## config.mk

```make
export PLATFORM = asap7
export DESIGN_NAME = register_file
export DESIGN_NICKNAME = d
export VERILOG_FILES = /design/src/rtl/register_file.sv
export SDC_FILE = /design/constraint.sdc
export NUM_CORES = 2
export LEC_CHECK = 0
export ABC_AREA = 1
export BUFFER_PORTS_ARGS = -buffer_cell BUFx2_ASAP7_75t_R
export CORE_ASPECT_RATIO = 1.4
export CORE_MARGIN = 2
export CORE_UTILIZATION = 30
export CORNER = TC
export CTS_BUF_LIST = BUFx16f_ASAP7_75t_R
export DETAILED_ROUTE_END_ITERATION = 16
export PLACE_DENSITY_LB_ADDON = 0.25
export SLEW_MARGIN = 5
export SYNTH_ARGS = -nofsm -noshare
export SYNTH_HDL_FRONTEND = slang
export SYNTH_SLANG_ARGS = --single-unit
```

## constraint.sdc

```tcl
# times in ps, capacitances in fF
create_clock -name clock -period 230 [get_ports clock]
set_input_delay 11.5 -clock clock [delete_from_list [all_inputs] [get_ports clock]]
set_output_delay 11.5 -clock clock [all_outputs]
set_load 1 [all_outputs]
```

## src/rtl/register_file.sv

```systemverilog
// 32-entry, two-read/one-write register file with r0 hardwired to zero and asynchronous active-low clear.
// Define REGFILE_BYPASS_EN to forward same-cycle write data to matching read ports.
module register_file #(
    parameter int DATA_WIDTH = 32,
    parameter int REG_COUNT  = 32
) (
    input  logic                  clock,
    input  logic                  reset,
    input  logic                  write_enable,
    input  logic [4:0]            write_address,
    input  logic [DATA_WIDTH-1:0] write_data,
    input  logic [4:0]            read_address_1,
    input  logic [4:0]            read_address_2,
    output logic [DATA_WIDTH-1:0] read_data_1,
    output logic [DATA_WIDTH-1:0] read_data_2
);

    logic [DATA_WIDTH-1:0] regs [REG_COUNT];
    logic [REG_COUNT-1:0]  strobe;
    logic [REG_COUNT-1:0]  load;

    always_comb begin
        strobe = '0;
        for (int i = 0; i < REG_COUNT; i++) begin
            strobe[i] = (write_address == i[4:0]);
        end
        load = strobe & {REG_COUNT{write_enable}};
    end

    // Entry 0 is cleared but never loaded; the read mux forces it to zero regardless.
    always_ff @(posedge clock or negedge reset) begin
        if (!reset) begin
            for (int i = 0; i < REG_COUNT; i++) begin
                regs[i] <= '0;
            end
        end else begin
            for (int i = 1; i < REG_COUNT; i++) begin
                if (load[i]) begin
                    regs[i] <= write_data;
                end
            end
        end
    end

    function automatic logic [DATA_WIDTH-1:0] read_port(input logic [4:0] addr);
        logic [DATA_WIDTH-1:0] value;
        value = '0;
        if (addr != 5'd0) begin
            value = regs[addr];
`ifdef REGFILE_BYPASS_EN
            if (write_enable && reset && (addr == write_address)) begin
                value = write_data;
            end
`endif
        end
        return value;
    endfunction

    always_comb begin
        read_data_1 = read_port(read_address_1);
        read_data_2 = read_port(read_address_2);
    end

endmodule

```

==> flow_metrics.py <==
metrics = {
    "critical_path": {
        "cp-start-kind": "flip-flop",
        "crit_chain": "INVx2, OAI21x1, NOR2x1, OAI21x1, AOI21x1, OAI21x1, NAND2x2, BUFx3",
        "critPathCaptureType": "output port",
        "reg2reg_to": "regs[633]$_DFFE_PN0P_",
        "cp_slowest_stage_delay_ps": 69,
        "crit_top_cell": "OAI21x1",
        "worstPathRequired_ps": 219,
        "cp.arrival_ps": 316,
        "reg2reg_from": "regs[633]$_DFFE_PN0P_",
        "worstRegToRegCells": 5,
        "reg2reg_slack_ps": 62,
        "path_max_fanout": 2,
        "crit_type": "reg2out",
        "crit_slowest_cell": "DFFASRHQNx1",
    },
    "die": {
        "core.rowCount": 260,
        "fp.dieH_um": 74.37,
        "num_io_pins": 114,
        "initial_utilization": 0.3013,
        "die_x_um": 54.26,
        "core_sq_um": 3522,
        "dieArea_sq_um": 4036,
    },
    "synth": {
        "ys_seq_area_frac": 0.3544,
        "synth.area.top_cells": "DFFASRHQNx1 35%, OAI21x1 13%, NOR2x1 11%, NAND2x1 10%, AOI21x1 7.7%",
        "ys_warn_count": 1,
        "synth.distinct_cells": 29,
        "syn_inst": 8399,
        "synth_ff_type": "DFFASRHQNx1",
        "syn_area_per_cell_sq_um": 0.1263,
        "yosysTopAreaCell": "DFFASRHQNx1",
        "synth.most_common_cell": "NOR2x1",
        "synth_area_sq_um": 1061,
        "ys_ff_latch": 992,
        "async_flop_share": 1.000,
        "ys_top_cells_by_count": "1282 x NOR2x1, 1248 x NAND2x1, 1152 x OAI21x1",
        "synth_top_area_frac": 0.3544,
    },
    "placement": {
        "pre_cts_ws_ps": -74.95,
        "portBuffers": 113,
        "gp_congestion": 0.5864,
        "place_area_sq_um": 1170,
        "dp.final_hpwl_um": 23890,
    },
    "pwr": {
        "power_frac_comb": 0.391,
        "total_power_mw": 16.64,
        "p_clk_frac": 0.227,
        "leakage_nw": 928.6,
        "swShare": 0.3767,
        "power_density_nw_per_um2": 13570,
        "cellInternalPower_mw": 10.37,
        "power_frac_seq": 0.381,
        "switchingPower_mw": 6.267,
        "vdd.ir_drop.worst_v": 0.008996,
    },
    "worst_hold_path": {
        "whs_path_depth": 4,
        "hold_start": "write_address[3]",
        "worstHoldEndpoint": "regs[620]$_DFFE_PN0P_",
        "hold_path_class": "in2reg",
    },
    "cells_and_area": {
        "nets": 10070,
        "diodes": 0,
        "area_delta_synth_final_pct": 15.55,
        "fillCellCount": 16950,
        "largestRegisters": "regs x992",
        "drive_above_1_share": 0.2462,
        "largest_reg_flops": 992,
        "final_area_sq_um": 1226,
        "regMostFlops": "regs",
    },
    "clock_tree": {
        "h-tree-depth": 2,
        "cts_root_buf": "BUFx16f",
        "cts.sinks": 992,
        "cts_buffers": 56,
        "clk_pin_slew_ps": 18,
        "cts_tree": "done",
        "clk_latency_ps": 95,
        "cts_buffer_depth": 3,
    },
    "route": {
        "viasPerCell": 7.490,
        "drt_iter0_drc": 1333,
        "dr_wl_m3_um": 18010,
        "vias": 81240,
        "wl_m2_um": 12420,
        "dr.pass1.iters": 4,
        "ant_nets": 0,
        "wire_per_inst_um": 3.104,
        "m4_wirelength_um": 2617,
        "drt-total-wl_um": 33660,
        "drcViolationCount": 0,
    },
    "timing": {
        "fin_skew_ps": 0,
        "post-route-period-util": 1.422,
        "max_freq_ghz": 3.058,
        "slew_violations": 0,
        "maxSlewHeadroom": 0.1330,
        "period_needed_ps": 327.0,
        "tightestPinTransition_ps": 277.4,
        "setup_viol": 64,
        "setup_ws_ps": -97.04,
        "rsz0062_at_grt": "yes",
        "finalHoldViolCount": 0,
    },
    "grt": {
        "grt_pass1_vias": 70080,
        "grt_overflow": 0,
        "grt_pass1_wl_um": 47570,
        "grt_start_max_net_pins": 72,
        "gr-usage-all-layers": 0.09734,
    },
    "outcome": {
        "status": "finished, violations left",
        "violations": "negative setup slack",
    },
    "run": {
        "drv_cap": 0,
    },
}
-- kinds of logic after synthesis --
group           synth area share
simple gates              0.2574
other cells           0.00004122
flops                     0.3544
compound gates            0.2898
buf+inv                  0.09846
-- layer usage --
layer  global-route usage  vias up  share of wire
M6                      0        0              0
M4                0.01272      307          0.078
M5                0.01220        0          0.018
M3                 0.2196     4274           0.53
M2                 0.2227    47780           0.37
M1                      -    28890              -
M7                      0        -              0
-- cell usage in the layout, fill, tap and decap left out, types with 7 or more instances in the layout --
cell	netlist	layout
AND2x2	521	521
AND3x4	7	7
AO21x1	704	704
AOI21x1	704	704
BUFx10	2	25
BUFx16f	0	56
BUFx2	272	147
BUFx24	0	19
BUFx3	243	709
BUFx6f	121	379
DFFASRHQNx1	992	992
INVx1	740	522
INVx2	3	238
INVx3	3	13
INVx4	0	12
NAND2x1	1248	1238
NAND2x2	26	36
NOR2x1	1282	1280
OA21x2	288	288
OAI21x1	1152	1152
TIEHIx1	1	992
-- area by class of cell --
type,count,area (sq um),area share
clock buffer,56,17.96,0.01465
clock inverter,48,4.578,0.003734
inverter,750,37.63,0.03069
multi-input combinational,5941,581.2,0.4740
sequential,992,376.0,0.3067
tap,782,22.80,0.01860
tie,992,43.39,0.03539
timing repair buffer,1286,142.5,0.1162
-- worst max-delay path by stage --
stage	from	endpoint	slack, ps
floorplan	write_address[1]	regs[963]$_DFFE_PN0P_	37
global placement	read_address_1[0]	read_data_1[28]	-70
detailed placement	read_address_1[0]	read_data_1[3]	-75
CTS	regs[738]$_DFFE_PN0P_	read_data_2[2]	-120
global route	regs[610]$_DFFE_PN0P_	read_data_2[2]	-116
finish	regs[610]$_DFFE_PN0P_	read_data_2[2]	-97
-- through the flow --
stage	cells	hold WS [ps]	TNS, ps	util
after floorplan	9390	-9.663	0	-
after global placement	10400	39.13	-13418	0.3323
after detailed placement	10400	39.48	-14625	0.3323
after CTS	10760	0.01814	-6404	0.3457
after global routing	10850	5.580	-6388	0.3482
final	10850	15.12	-5178	0.3482
-- critical path: cells and delay by family, from the launching register on --
kind | cells | cell delay [ps]
buf+inv | 2 | 42
compound gates | 4 | 59
flops | 1 | 69
simple gates | 2 | 41
-- repair_timing --
action                                  4_1_cts  5_1_grt
cloned                                        0        0
resized for setup                           222       75
setup buffers                               150       84
endpoints found under the hold margin      1848        0
endpoints found under the setup margin       64       64
pin swaps                                   269      107
hold buffers                                109        0
-- power by group through the flow --
stage / clock (mW) / combinational, mW / sequential (mW)
6_report: 3.78 / 6.51 / 6.35
5_1_grt: 3.98 / 6.82 / 6.40
4_1_cts: 3.83 / 6.37 / 6.34
3_5_place_dp: 0 / 5.98 / 6.43
3_3_place_gp: 0 / 5.94 / 6.43
2_1_floorplan: 0 / 4.93 / 6.35
Power figures use the tool's default switching activity.
